`config.mk`:
```
export PLATFORM = asap7
export DESIGN_NAME = reg_wb_arb
export DESIGN_NICKNAME = d
export VERILOG_FILES = /design/src/rtl/reg_wb_arb.sv
export SDC_FILE = /design/constraint.sdc
export NUM_CORES = 1
export LEC_CHECK = 0
export BUFFER_PORTS_ARGS = -buffer_cell BUFx2_ASAP7_75t_R
export CAP_MARGIN = 20
export CORE_ASPECT_RATIO = 0.6
export CORE_MARGIN = 1
export CORE_UTILIZATION = 45
export CORNER = TC
export DETAILED_ROUTE_END_ITERATION = 8
export GPL_TIMING_DRIVEN = 1
export PLACE_DENSITY = 0.69
export SLEW_MARGIN = 15
export SYNTH_ARGS = -nofsm -noshare
export SYNTH_HDL_FRONTEND = slang
export SYNTH_SLANG_ARGS = --single-unit
```
`constraint.sdc`:
```
# times in ps, capacitances in fF
create_clock -name ip_clk -period 280 [get_ports ip_clk]
set_clock_uncertainty 20 [all_clocks]
set_input_delay 28 -clock ip_clk [delete_from_list [all_inputs] [get_ports ip_clk]]
set_output_delay 28 -clock ip_clk [all_outputs]
set_load 2 [all_outputs]
```
`src/rtl/reg_wb_arb.sv`:
```
// Register-file write-back arbiter. It merges unstallable ALU results with buffered multiply/divide results,
// and it keeps a pending-write scoreboard for MDU destinations.
module reg_wb_arb #(
    parameter int MDU_FIFO_DEPTH = 2
) (
    input  logic        ip_clk,
    input  logic        ip_rst_n,
    input  logic        ip_alu_valid,
    input  logic [4:0]  ip_alu_rd,
    input  logic [31:0] ip_alu_data,
    input  logic        ip_mdu_valid,
    input  logic [4:0]  ip_mdu_rd,
    input  logic [31:0] ip_mdu_data,
    output logic        op_mdu_ready,
    input  logic        ip_iss_en,
    input  logic        ip_iss_mdu,
    input  logic [4:0]  ip_iss_rd,
    input  logic [4:0]  ip_rs1_addr,
    input  logic [4:0]  ip_rs2_addr,
    output logic        op_rs1_busy,
    output logic        op_rs2_busy,
    output logic        op_wr_en,
    output logic [4:0]  op_wr_addr,
    output logic [31:0] op_wr_data
);
    localparam int PW = $clog2(MDU_FIFO_DEPTH);
    localparam int CW = PW + 1;

    logic [4:0]    fifo_rd_q   [MDU_FIFO_DEPTH];
    logic [4:0]    fifo_rd_d   [MDU_FIFO_DEPTH];
    logic [31:0]   fifo_data_q [MDU_FIFO_DEPTH];
    logic [31:0]   fifo_data_d [MDU_FIFO_DEPTH];
    logic [PW-1:0] wr_ptr_q, wr_ptr_d;
    logic [PW-1:0] rd_ptr_q, rd_ptr_d;
    logic [CW-1:0] count_q, count_d;
    logic [31:0]   busy_q, busy_d;
    logic          wr_en_q, wr_en_d;
    logic [4:0]    wr_addr_q, wr_addr_d;
    logic [31:0]   wr_data_q, wr_data_d;
    logic          armed_q, armed_d;

    logic          push;
    logic          pop;
    logic          sel_valid;
    logic [4:0]    sel_rd;
    logic [31:0]   sel_data;

    always_comb begin
        op_mdu_ready = ip_rst_n && (count_q < CW'(MDU_FIFO_DEPTH));
        push         = ip_mdu_valid && op_mdu_ready;
        pop          = !ip_alu_valid && (count_q != '0);
        sel_valid    = ip_alu_valid || pop;
        sel_rd       = ip_alu_valid ? ip_alu_rd   : fifo_rd_q[rd_ptr_q];
        sel_data     = ip_alu_valid ? ip_alu_data : fifo_data_q[rd_ptr_q];

        fifo_rd_d   = fifo_rd_q;
        fifo_data_d = fifo_data_q;
        if (push) begin
            fifo_rd_d[wr_ptr_q]   = ip_mdu_rd;
            fifo_data_d[wr_ptr_q] = ip_mdu_data;
        end
        // Depth is a power of two, so natural pointer overflow gives modulo wrap.
        wr_ptr_d = push ? wr_ptr_q + PW'(1) : wr_ptr_q;
        rd_ptr_d = pop  ? rd_ptr_q + PW'(1) : rd_ptr_q;
        count_d  = count_q + CW'(push) - CW'(pop);

        // The first edge after reset release never produces a write.
        wr_en_d   = sel_valid && (sel_rd != 5'd0) && armed_q;
        wr_addr_d = wr_en_d ? sel_rd   : wr_addr_q;
        wr_data_d = wr_en_d ? sel_data : wr_data_q;
        armed_d   = 1'b1;

        // The clear is applied before the set, so a same-cycle issue to the same rd keeps the bit set.
        busy_d = busy_q;
        if (pop) begin
            busy_d[fifo_rd_q[rd_ptr_q]] = 1'b0;
        end
        if (ip_iss_en && ip_iss_mdu && (ip_iss_rd != 5'd0)) begin
            busy_d[ip_iss_rd] = 1'b1;
        end
        busy_d[0] = 1'b0;
    end

    always_ff @(posedge ip_clk or negedge ip_rst_n) begin
        if (!ip_rst_n) begin
            for (int i = 0; i < MDU_FIFO_DEPTH; i++) begin
                fifo_rd_q[i]   <= '0;
                fifo_data_q[i] <= '0;
            end
            wr_ptr_q  <= '0;
            rd_ptr_q  <= '0;
            count_q   <= '0;
            busy_q    <= '0;
            wr_en_q   <= 1'b0;
            wr_addr_q <= '0;
            wr_data_q <= '0;
            armed_q   <= 1'b0;
        end else begin
            fifo_rd_q   <= fifo_rd_d;
            fifo_data_q <= fifo_data_d;
            wr_ptr_q    <= wr_ptr_d;
            rd_ptr_q    <= rd_ptr_d;
            count_q     <= count_d;
            busy_q      <= busy_d;
            wr_en_q     <= wr_en_d;
            wr_addr_q   <= wr_addr_d;
            wr_data_q   <= wr_data_d;
            armed_q     <= armed_d;
        end
    end

    assign op_rs1_busy = busy_q[ip_rs1_addr];
    assign op_rs2_busy = busy_q[ip_rs2_addr];
    assign op_wr_en    = wr_en_q;
    assign op_wr_addr  = wr_addr_q;
    assign op_wr_data  = wr_data_q;

endmodule

```
# Yosys cells after proc, flatten, opt, wreduce, memory -nomap -nowiden
# Index checks and enable logic that the tools add are counted.
# totals
regBits,148
in_bits,95
out_inout_bits,41
elab_cells,70
# op_classes
add_sub_neg,4
magnitude_cmp,10
muxes,24
n_bitwise,5
reduce_logical,15
# op_table
operator,n
32-bit 2-to-1 mux,7
64-bit bitwise mux,1
32-bit bitwise AND,1
32-bit demux with 1-bit select,1
32-bit inverter,1
32-bit OR,1
5-bit 2-to-1 mux,5
"5-bit by 6-bit less-than comparator with 1-bit output, second input constant",4
1-bit binary-select mux with 5-bit select,2
10-bit bitwise mux,1
1-bit demux with 5-bit select,2
"5-bit by 1-bit greater-or-equal comparator with 1-bit output, second input constant",2
1-bit logical AND,10
5-bit nonzero test,2
5-bit demux with 1-bit select,1
"2-bit greater-or-equal comparator, second input constant",2
1-bit 2-to-1 mux,4
1-bit inverter with 2-bit output,2
"1-bit adder, second input constant",2
2-bit by 1-bit adder with 2-bit output,1
"2-bit by 1-bit less-than comparator with 1-bit output, second input constant",1
"2-bit less-than comparator, second input constant",1
2-bit nonzero test,1
2-bit by 1-bit subtractor with 2-bit output,1
other kinds (2),2

# Depth between registers and ports, before layout
# Gate-level depths: netlist of run 1.
# depth
ltp_word,13
ltp_mapped,10
depth_no_buf,6

# Worst setup path before layout of run 1
# No wires, ideal clock.
# synth_path
path_kind,register to register
start,register rd_ptr_q
end,register wr_data_q[26] (netlist: op_wr_data[26])
setup_time_ps,18.8
t_arrival_ps,275.9
slack_ps,-34.7
path_stages_with_launch,11
synth_period_minus_slack_ps,314.7
cell_sequence,DFFASRHQNx1 BUFx6f INVx4 BUFx12f AO211x2 AND4x1 AO31x2 BUFx12f BUFx12f OR2x2 OA21x2
# synth_via
elab_chain_len,8
elab_cells_between_ends,12
cone_classes,mux: 8; bitwise: 1; reduce/logical: 3
# synth_rtl
item,line_no,text
"start, declared",34,"logic [PW-1:0] rd_ptr_q, rd_ptr_d;"
"start signal, assigned",102,rd_ptr_q <= rd_ptr_d;
1-bit inverter with 2-bit output (not written as such) (*),"53, 54",
5-bit 2-to-1 mux (not written as such) (3 in series),53,sel_rd = ip_alu_valid ? ip_alu_rd : fifo_rd_q[rd_ptr_q];
5-bit 2-to-1 mux,53,
5-bit nonzero test,68,wr_en_d = sel_valid && (sel_rd != 5'd0) && armed_q;
1-bit logical AND (2 in series),68,
"end signal, assigned",107,wr_data_q <= wr_data_d;
"end, declared",39,"logic [31:0] wr_data_q, wr_data_d;"
# Every way passes the cells marked *; elsewhere a longest branch is shown, timed or not. The select of a mux whose other input is x is not followed.
# A chain may end at the register's enable or synchronous reset.

# Worst setup path after layout of run 1
# layout_path
start,register busy_q[6]
end,output op_rs2_busy
# layout_via
elab_chain_len,2
# layout_rtl
item,line_no,text
"start, declared",36,"logic [31:0] busy_q, busy_d;"
"start signal, assigned",104,busy_q <= busy_d;
1-bit binary-select mux with 5-bit select,113,assign op_rs2_busy = busy_q[ip_rs2_addr];
1-bit 2-to-1 mux (not written as such),113,
"end, declared",21,"output logic op_rs2_busy,"
# Every way passes these cells. The select of a mux whose other input is x is not followed.

==> impl_results.md, run 1 <==
- Ports: between 100 and 150
- First-pass GRT wire length: between 4000 and 5000 um
- Pleak: ~120 nW
- Worst EP arrival: 322 ps
- CTS tree: done
- Clock Pin Slew Worst Setup and Hold Paths: about 16 ps
- Layout overhead on the synthesized area: 41.3%
- Fmax: 2700 MHz
- Vias in the first global route: between 9000 and 10000
- # DRC: 0
- Yosys cell types: 25
- Period utilization: 132%
- CP Launch Type: flop
- Row count: 46
- R2R depth: 10
- H-tree Lvls: 4
- Yosys reg bits: ~150
- Final WS setup: -90.2 ps
- Sink Count: about 150
- Total wire length: 3140 um
- Max-slew violation count: 0
- RSZ-0062 raised after global routing: yes
- Measured slew at the worst slew-check pin: approximately 270 ps
- Worst Setup Path Type: reg -> out
- Ant diodes: 0
- Via count: between 10000 and 15000
- Slew headroom: between 10% and 20%
- HPWL after DPL: 1980 um
- Worst r2r dst: op_wr_data[16]
- Synth Warn #: 1
- Share of cells above drive strength 1: between 40% and 50%
- Port Buffers: around 140
- Top FF cell, synth: DFFASRHQNx1
- Fill cells: ~1300
- Final nets: about 1500
- Die Y: roughly 15 um
- Maximum vdd drop: 0.00726 V
- Async S/R FF share, synth: 100%
- Hold Path Class: in -> async
- Total of max-cap violations: 0
- Gr usage total: approximately 11%
- Seq/Total Area, Yosys: a little under half
- Vias per cell: around 6.8
- Antenna viol nets, final: 0
- Grt ovf: 0
- Gate Count Post-Synth: ~850
- Dpl cells: 1219
- Final worst path period need: between 300 and 400 ps
- Mapped Avg Cell Area: roughly 0.14 um2
- Placer Congestion: 0.578
- Failing checks: negative setup slack
- CTS buffer count: 17
- Clock Root Buffer: BUFx4
- Worst skew pair latency: between 80 and 90 ps
- Initial Util: about 46%
- Core area: 259 um2
- CP Data Required Time: between 200 and 250 ps
- Die X: around 23 um
- Run status: complete, but fails checks
- R2R setup slack: -62 ps
- Reg area: 56.1 um2
- Filler-free cell count of the finished design: roughly 1500
- 1st-iter DRT viols: roughly 270
- Finished Core Util: 64.4%
- Worst-case clock buffer depth: 2
- Die area: between 300 and 400 um2
- P per Cell Area: 22000 nW/um2
- Largest net degree at the start of global routing: approximately 150
- Multi-input logic area: 53.3 um2
- Setup crit end kind: output port
- Worst r2r src: rd_ptr_q
- Wirelength per Cell: approximately 2 um
- CP max FO: 3
- Synthesized cell area: between 100 and 150 um2
- Final setup viols: 40
- Hold Vio Cnt, Final: 0
- Pre-antenna DRT Iters: 4
[worst max-delay path by stage]
stage	startpoint	to	slack [ps]
final	busy_q[6]	op_rs2_busy	-90
after global routing	busy_q[6]	op_rs2_busy	-101
after CTS	busy_q[7]	op_rs1_busy	-90
after detailed placement	rd_ptr_q	op_wr_data[22]	-34
after global placement	rd_ptr_q	op_wr_data[18]	-30
after floorplan	rd_ptr_q	op_wr_data[26]	-33
[cells in the final DEF (no fill, tap or decap), types with 2 or more instances in the layout]
cell,n
AND3x4,4
OR2x2,34
BUFx2,388
NAND2x1,69
AND2x2,7
INVx2,2
AND4x1,2
INVx3,2
INVx4,3
TIEHIx1,149
AND3x2,6
BUFx12f,11
BUFx3,35
OA21x2,42
BUFx8,3
DFFASRHQNx1,148
AOI21x1,9
OAI21x1,31
OR3x1,26
AO211x2,4
AO21x1,148
OA211x2,60
AND3x1,39
AND2x4,11
BUFx4,3
INVx1,102
BUFx6f,22
XNOR2x2,3
BUFx10,22
NOR2x1,45
[logic make-up (layout without fill, tap and decap cells)]
family	count (synthesis)	after routing	share of synthesized area (%)
compound gates	296	296	25.5
xor+xnor	4	4	0.544
buf+inv	157	596	8.30
flops	148	148	47.5
other cells	1	149	0.0371
simple gates	243	243	18.0
[through the flow]
step	setup TNS (ps)	hold WS, ps	setup slack, ps	power (W)	cell area [um2]
finish	-2201	0.473	-90.2	0.00366	167
global route	-2455	-0.794	-101	0.00378	167
CTS	-1886	0.00384	-89.9	0.00358	164
detailed placement	-1134	34.2	-34.3	0.00283	137
global placement	-1014	33.9	-29.8	0.00281	137
floorplan	-1061	-13.2	-32.9	0.00251	125
[where the power goes]
group / internal [W] / switching, W / total (W)
clock network: 0.000362 / 0.000247 / 0.000609
registers: 0.00107 / 0.000192 / 0.00127
logic: 0.000952 / 0.000833 / 0.00179
[what timing repair did]
action	4_1_cts	5_1_grt
resized for setup	46	38
cloned	9	4
hold buffers	250	3
pin swaps	11	12
setup buffers	7	8
hold endpoints to repair	290	5
endpoints found under the setup margin	64	98
[critical path, cell delays in order (launching register included)]
cell and delay (ps):
DFFASRHQNx1 76, NAND2x1 14, OA211x2 36, OR3x1 30, AND3x1 17, OR3x1 28, OA21x2 17, BUFx3 19
[state kept, by name (all words and copies together) (netlist names)]
register	count
armed_q	1
busy_q	31
count_q	2
fifo_data_q	64
fifo_rd_q	10
op_wr_addr	5
op_wr_data	32
op_wr_en	1
rd_ptr_q	1
wr_ptr_q	1
[synth_stat cells (3+ instances only)]
library cell,instances,share of area [%]
XNOR2x2,3,0.41
OA211x2,60,5.9
OR3x1,26,1.9
BUFx2,40,2.5
BUFx12f,6,1.3
OA21x2,42,3.6
NAND2x1,69,5.1
AND2x2,18,1.3
OAI21x1,31,3.1
NOR2x1,45,3.3
AO211x2,4,0.79
OR2x2,34,2.5
BUFx6f,3,0.37
AOI21x1,9,0.89
AO21x1,149,11
AND3x1,49,3.6
INVx1,104,3.9
DFFASRHQNx1,148,48
[final cells by class]
cell class                 count  area share (%)
inverter                     106            2.90
tie                          149            3.91
clock buffer                  27            2.96
tap                           92            1.61
clock inverter                 5           0.245
timing repair buffer         458            22.8
multi-input combinational    543            32.0
sequential                   148            33.7
[metal layers]
layer | wire, um | track usage, % | up-vias | share of wire, %
M1 | - | - | 3839 | -
M2 | 1170 | 29.0 | 5541 | 37
M3 | 1390 | 20.7 | 928 | 44
M4 | 483 | 3.58 | 103 | 15
M5 | 95 | 2.64 | 2 | 3.0
M6 | 0 | 0 | 0 | 0
M7 | 0 | 0 | - | 0
Note: power is estimated with default switching activity, not from simulation.
==> run 2, diff against run 1 <==
--- a/config.mk
+++ b/config.mk
@@ -6,7 +6,6 @@
 export NUM_CORES = 1
 export LEC_CHECK = 0
 export BUFFER_PORTS_ARGS = -buffer_cell BUFx2_ASAP7_75t_R
-export CAP_MARGIN = 20
 export CORE_ASPECT_RATIO = 0.6
 export CORE_MARGIN = 1
 export CORE_UTILIZATION = 45
==> constraint.sdc (replaced) <==
# times in ps, capacitances in fF
create_clock -name ip_clk -period 280 [get_ports ip_clk]
set_clock_uncertainty 20 [all_clocks]
set_input_delay 84 -clock ip_clk [delete_from_list [all_inputs] [get_ports ip_clk]]
set_output_delay 84 -clock ip_clk [all_outputs]
set_load 2 [all_outputs]
==> run 2 against run 1 <==
  * The run still ends with negative setup slack unresolved
  * Setup slack lost 55 ps
  * First-iteration DRC count rose by 1.5%
  * Clock-buffer cell count down 5
  * Combinational power up 3%
  * Utilization fell by 5.0 points
  * Sequential power is essentially flat
  * Routed wire length is 9.1% lower
  * Fmax shrank 13%
  * Final area decreased by 7.7%
  * Clock power down 3.8%
  * Global-route usage decreased by 0.87 points
==> impl_results.md, run 2 (synthesis gave the netlist of run 1 again) <==
- Slew headroom: 46.2% (+32 points)
- Sink Count: 148 (unchanged)
- Final instance area: 154 um2 (-7.7%)
- Max-slew violation count: 0 (unchanged)
- Ports: 136 (unchanged)
- Initial Util: 45.6% (unchanged)
- Wirelength per Cell: 2.12 um (+3.1%)
- 1st-iter DRT viols: 277 (+1.5%)
- Final nets: 1336 (-12%)
- Placed Area: 139 um2 (+1.5%)
- Worst EP arrival: 322 ps (about the same)
- Antenna viol nets, final: 0 (unchanged)
- Worst path max stage delay: 75 ps (about the same)
- HPWL after DPL: 2040 um (+3.0%)
- Placer Congestion: 0.578 (about the same)
- Critical-path cell list: NAND2x1 -> OA211x2 -> OR3x1 -> AND3x1 -> AO21x1 -> OA21x2 -> BUFx6f
- Commonest non-fill, non-tap cell in the layout: TIEHIx1
- CP max FO: 3 (unchanged)
- Largest net degree at the start of global routing: 54 (-64%)
- Layout overhead on the synthesized area: 30.4%
- First-pass GRT wire length: 4400 um (-8.6%)
- Ant diodes: 0 (unchanged)
- CTS tree: done
- Pleak: 111 nW (-9.2%)
- Final worst path period need: 426 ps (+55.5 ps)
- Total of max-cap violations: 0 (unchanged)
- Row count: 46 (unchanged)
- P per Cell Area: 24000 nW/um2 (+9.1%)
- RSZ-0062 raised after global routing: yes
- Core area: 259 um2 (unchanged)
- Max reg flops: 64 (unchanged)
- Die X: 22.9 um (unchanged)
- Vias per cell: 7.04 (+3.3%)
- Grt ovf: 0 (unchanged)
- Critical-path top delay cell: DFFASRHQNx1
- CTS buffer count: 17 (unchanged)
- Share of cells above drive strength 1: 39.4% (-7.1 points)
- Fill cells: 1369 (+7.8%)
- Period utilization: 152% (+20 points)
- Worst skew pair latency: 86 ps (about the same)
- Port Buffers: 135 (unchanged)
- Worst hold margin: 17.0 ps (+16.5 ps)
- # DRC: 0 (unchanged)
- Worst-case clock buffer depth: 2 (unchanged)
- Die Y: 14.5 um (unchanged)
- Via count: 9476 (-9.0%)
- Maximum vdd drop: 0.00792 V (+9.1%)
- Worst Setup Path Type: reg -> out
- Final WS setup: -146 ps (-55.5 ps)
- Setup crit end kind: output port
- Run status: complete, but fails checks
- Measured slew at the worst slew-check pin: 172 ps (-102 ps)
- H-tree Lvls: 4 (unchanged)
- Largest Register: fifo_data_q
- Hold Vio Cnt, Final: 0 (unchanged)
- Failing checks: negative setup slack
- CP Data Required Time: 176 ps (-56 ps)
- Hold Path Class: in -> reg
- Fmax: 2350 MHz (-13%)
- Clock Pin Slew Worst Setup and Hold Paths: 16 ps (about the same)
- Final setup viols: 75 (+88%)
- Die area: 333 um2 (unchanged)
- CP Launch Type: flop
- Gr usage total: 10.5% (-0.87 points)
- Total wire length: 2850 um (-9.1%)
- Buffer and inverter count on the worst path: 1 (unchanged)
- Clock Root Buffer: BUFx4
- Pre-antenna DRT Iters: 4 (unchanged)
- Vias in the first global route: 8370 (-11%)
- CP delay by family, top: compound AO/OA/AOI/OAI gates
- Most frequent cells in the layout: TIEHIx1 (149), DFFASRHQNx1 (148), AO21x1 (144)
-- run 2: cell count changes in the layout (fill, tap and decap cells not counted), moves of 2 or more --
cell	previous run	this run
INVx3	2	5
INVx5	0	3
BUFx10	22	19
BUFx6f	22	28
AND2x4	11	8
NAND2x2	0	2
BUFx4f	1	3
AO21x2	1	5
NAND2x1	69	67
BUFx12f	11	4
AO21x1	148	144
BUFx3	35	108
BUFx2	388	130
AND2x2	7	10
-- run 2: metrics by stage --
step           power, W  util, %  TNS [ps]  instances  setup slack, ps
5_1_grt         0.00381     59.4     -2983       1346             -160
6_report        0.00369     59.4     -2281       1346             -146
3_5_place_dp    0.00286     53.8     -3426       1239             -117
2_1_floorplan   0.00251        -     -1168        997            -59.3
4_1_cts         0.00360     58.3     -2257       1329             -146
3_3_place_gp    0.00284     53.8     -3406       1239             -115
-- run 2: routing by layer --
layer	vias up	routed length, um	part of all wire, %	track usage [%]
M7	-	0	0	0
M6	0	0	0	0
M5	0	97	3.4	2.93
M4	102	437	15	4.17
M3	807	1170	41	17.0
M2	5092	1150	40	28.1
M1	3475	-	-	-
-- run 2: tightest hold or removal path, stage by stage --
cell	delay, ps
BUFx2	15
BUFx2	18
AO21x1	20
-- run 2: power by group --
group	switching (W)	internal, W	total, W
clock	0.000255	0.000331	0.000586
combinational	0.000832	0.00100	0.00184
sequential	0.000187	0.00107	0.00126
total	0.00127	0.00241	0.00369
-- run 2: layout make-up --
class	count	area (um2)	share of cell area, %
clock buffer	22	4.30	2.80
clock inverter	10	0.846	0.550
inverter	106	4.86	3.16
multi-input combinational	543	53.4	34.7
sequential	148	56.1	36.5
tap	92	2.68	1.74
tie	149	6.52	4.24
timing repair buffer	276	25.2	16.3
-- run 2: final timing paths --
kind,slack [ps],cells after the start,start,endpoint
max,-146,7,busy_q[31],op_rs1_busy
min in group asynchronous,35,3,ip_rst_n,count_q[0]
max reg2reg,-56,9,rd_ptr_q,op_wr_data[0]
max in group asynchronous,142,3,ip_rst_n,fifo_data_q[10]
min reg2reg,48,2,busy_q[5],busy_q[5]
min,17,3,ip_mdu_data[2],fifo_data_q[34]
-- run 2: timing repair --
action | CTS | global route
setup endpoints to repair | 102 | 174
pin swaps | 8 | 17
gates resized for setup | 77 | 40
hold buffers | 33 | 4
setup buffers | 22 | 12
cloned | 4 | 3
endpoints found under the hold margin | 38 | 6
==> run 3, diff against run 2 <==
--- a/config.mk
+++ b/config.mk
@@ -10,9 +10,10 @@
 export CORE_MARGIN = 1
 export CORE_UTILIZATION = 45
 export CORNER = TC
+export CTS_CLUSTER_SIZE = 24
 export DETAILED_ROUTE_END_ITERATION = 8
 export GPL_TIMING_DRIVEN = 1
-export PLACE_DENSITY = 0.69
+export PLACE_DENSITY = 0.67
 export SLEW_MARGIN = 15
 export SYNTH_ARGS = -nofsm -noshare
 export SYNTH_HDL_FRONTEND = slang
==> constraint.sdc (replaced) <==
# times in ps, capacitances in fF
create_clock -name ip_clk -period 410 [get_ports ip_clk]
set_clock_uncertainty 20 [all_clocks]
set_input_delay 123 -clock ip_clk [delete_from_list [all_inputs] [get_ports ip_clk]]
set_output_delay 123 -clock ip_clk [all_outputs]
set_load 2 [all_outputs]
==> run 3 against run 2 <==
  * Sequential power fell by 31%
  * Combinational power fell by 45%
  * Critical path type is now in -> out
  * Routed wire length fell by 4.3%
  * Clock power fell by 31%
  * Worst hold slack improved by 22 ps
  * Clock-buffer cell count rose by 1
  * Utilization fell by 5.1 points
  * Global-route usage fell by 0.33 points
  * Total power fell by 38%
  * The flow still finishes with violations (negative setup slack)
  * Final cell count fell by 8.2%
  * Critical path depth rose by 2
==> impl_results.md, run 3 (synthesis gave the netlist of run 1 again) <==
- Run status: complete, but fails checks
- Failing checks: negative setup slack
- WL M2: 1170 um (+1.1%)
- Share of cells above drive strength 1: 31.7% (-7.7 points)
- # DRC: 0 (unchanged)
- Max reg flops: 64 (unchanged)
- CTS tree: done
- Total of max-cap violations: 0 (unchanged)
- Die area: 333 um2 (unchanged)
- Finished Core Util: 54.3% (-5.1 points)
- CTS buffer count: 17 (unchanged)
- Grt ovf: 0 (unchanged)
- P per Cell Area: 16200 nW/um2 (-32%)
- Antenna viol nets, final: 0 (unchanged)
- Total setup buffers inserted after CTS: 0 (-100%)
- Clock Power Share: 17.8% (+1.9 points)
- WHS Endpoint: fifo_data_q[62]
- Hold buffers post-CTS: 0 (-100%)
- Maximum vdd drop: 0.00527 V (-33%)
- CP max FO: 6 (+3)
- Final WS setup: -58.8 ps (+86.9 ps)
- R2R depth: 7 (-2)
- Wirelength per Cell: 2.21 um (+4.2%)
- Worst path max stage delay: 36 ps (-38 ps)
- Reg power frac: 38.2% (+4.0 points)
- Initial Util: 45.6% (unchanged)
- CP Data Required Time: 267 ps (+91 ps)
- Ports: 136 (unchanged)
- Period utilization: 114%
- Placed Area: 135 um2 (-3.0%)
- H-tree Lvls: 4 (unchanged)
- Slew headroom: 43.9% (-2.3 points)
- Critical-path cell list: BUFx3 -> BUFx6f -> NAND2x1 -> OA211x2 -> OR3x1 -> AND3x1 -> OR3x1 -> OA21x2 -> BUFx3
- Dpl ws: -65.2 ps (+51.9 ps)
- CP delay by family, top: simple AND/OR/NAND/NOR gates
- Largest net degree at the start of global routing: 51 (-5.6%)
- Largest Register: fifo_data_q
- Final instance area: 141 um2 (-8.6%)
- Critical-path top delay cell: OA211x2
- Setup crit end kind: output port
- R2R setup slack: 37 ps (+93 ps)
- Via count: 8919 (-5.9%)
- Hold Vio Cnt, Final: 0 (unchanged)
- Layout overhead on the synthesized area: 19.2%
- Max-slew violation count: 0 (unchanged)
- Buffer and inverter count on the worst path: 3 (+2)
- Ant diodes: 0 (unchanged)
- Vias in the first global route: 7983 (-4.6%)
- Vias per cell: 7.22 (+2.5%)
- HPWL after DPL: 2020 um (-0.89%)
- Hold path depth: 2 (-1)
- Worst-case clock buffer depth: 2 (unchanged)
- Core area: 259 um2 (unchanged)
- Port Buffers: 135 (unchanged)
- Final worst path period need: between 400 and 500 ps
- Sink Count: 148 (unchanged)
- Final setup viols: 2 (-97%)
- Sw Ratio: 35.6% (+0.99 points)
- Row count: 46 (unchanged)
- Worst r2r src: rd_ptr_q
- DR top layer: M5
- RSZ-0062 raised after global routing: yes
- Clock Root Buffer: BUFx4
- Fill cells: 1434 (+4.7%)
- WL M3: 1060 um (-8.7%)
- CP Launch Type: input port
- Die X: 22.9 um (unchanged)
- Worst hold start: ip_mdu_data[30]
- Measured slew at the worst slew-check pin: 180 ps (+7.42 ps)
- Worst skew pair latency: 85 ps (about the same)
- Fmax: between 2000 and 2500 MHz
- Pleak: 92.7 nW (-17%)
- Total wire length: 2730 um (-4.3%)
- Hold Path Class: in -> reg
- Final nets: 1226 (-8.2%)
- Clock Pin Slew Worst Setup and Hold Paths: 16 ps (about the same)
- Worst EP arrival: 326 ps (+4 ps)
- Psw: 0.000812 W (-36%)
- Worst hold margin: 38.8 ps (+21.8 ps)
- M4 wire length: 397 um (-9.2%)
- Gr usage total: 10.2% (-0.33 points)
- First-pass GRT wire length: 4210 um (-4.3%)
- 1st-iter DRT viols: 266 (-4.0%)
- Worst r2r dst: op_wr_data[9]
- Die Y: 14.5 um (unchanged)
- Worst Setup Path Type: in -> out
- Combinational Power Share: 44.0% (-5.9 points)
- Placer Congestion: 0.614 (+6.3%)
- Most frequent cells in the layout: AO21x1 (149), TIEHIx1 (149), DFFASRHQNx1 (148)
- Pre-antenna DRT Iters: 5 (+1)
- Pint: 0.00147 W (-39%)
==> run 3: cell types whose count changed in the layout (fill, tap and decap cells not counted), sizes merged <==
cell,before,now
INV,116,115
BUF,298,189
==> run 3: cell type report <==
cell class	count	area, um2	area share, %
Timing Repair Buffer	166	13.3	9.46
Clock inverter	9	0.816	0.580
Tap cell	92	2.68	1.91
Clock buffer	23	4.45	3.16
Tie cell	149	6.52	4.63
Inverter	106	4.69	3.34
Sequential cell	148	56.1	39.9
Multi-Input combinational cell	543	52.1	37.0
==> run 3: per-stage QoR <==
| stage | total power, W | TNS [ps] | instances |
|---|---|---|---|
| after CTS | 0.00229 | -116 | 1236 |
| after floorplan | 0.00171 | -14.5 | 997 |
| after detailed placement | 0.00188 | -129 | 1200 |
| final | 0.00228 | -116 | 1236 |
| after global routing | 0.00237 | -135 | 1236 |
| after global placement | 0.00187 | -128 | 1200 |
==> run 3: worst max-delay path by stage <==
| stage | start | to | slack, ps | depth (start not counted) |
|---|---|---|---|---|
| after floorplan | ip_rs2_addr[1] | op_rs2_busy | -7 | 7 |
| after global placement | ip_rs2_addr[1] | op_rs2_busy | -64 | 9 |
| after detailed placement | ip_rs2_addr[1] | op_rs2_busy | -65 | 9 |
| after CTS | busy_q[27] | op_rs2_busy | -58 | 7 |
| after global routing | busy_q[7] | op_rs2_busy | -68 | 7 |
| final | ip_rs2_addr[1] | op_rs2_busy | -59 | 9 |
==> run 3: repair_timing <==
item / CTS / global route
gates cloned: 4 / 0
pin swaps: 5 / 1
gates resized for setup: 5 / 0
endpoints found under the setup margin: 2 / 2
==> run 3: per-layer routing <==
metal  vias to the layer above  GRT usage (%)
M7                           -              0
M2                        4871           27.6
M6                           0              0
M5                           0           3.10
M1                        3255              -
M4                         109           4.18
M3                         684           15.7
==> run 3: power groups by stage <==
stage               Clock [W]  Combinational, W  Sequential (W)
floorplan                   0          0.000860        0.000855
global placement            0          0.000993        0.000877
detailed placement          0          0.000999        0.000879
CTS                  0.000411           0.00101        0.000871
global route         0.000425           0.00106        0.000883
finish               0.000406           0.00101        0.000872
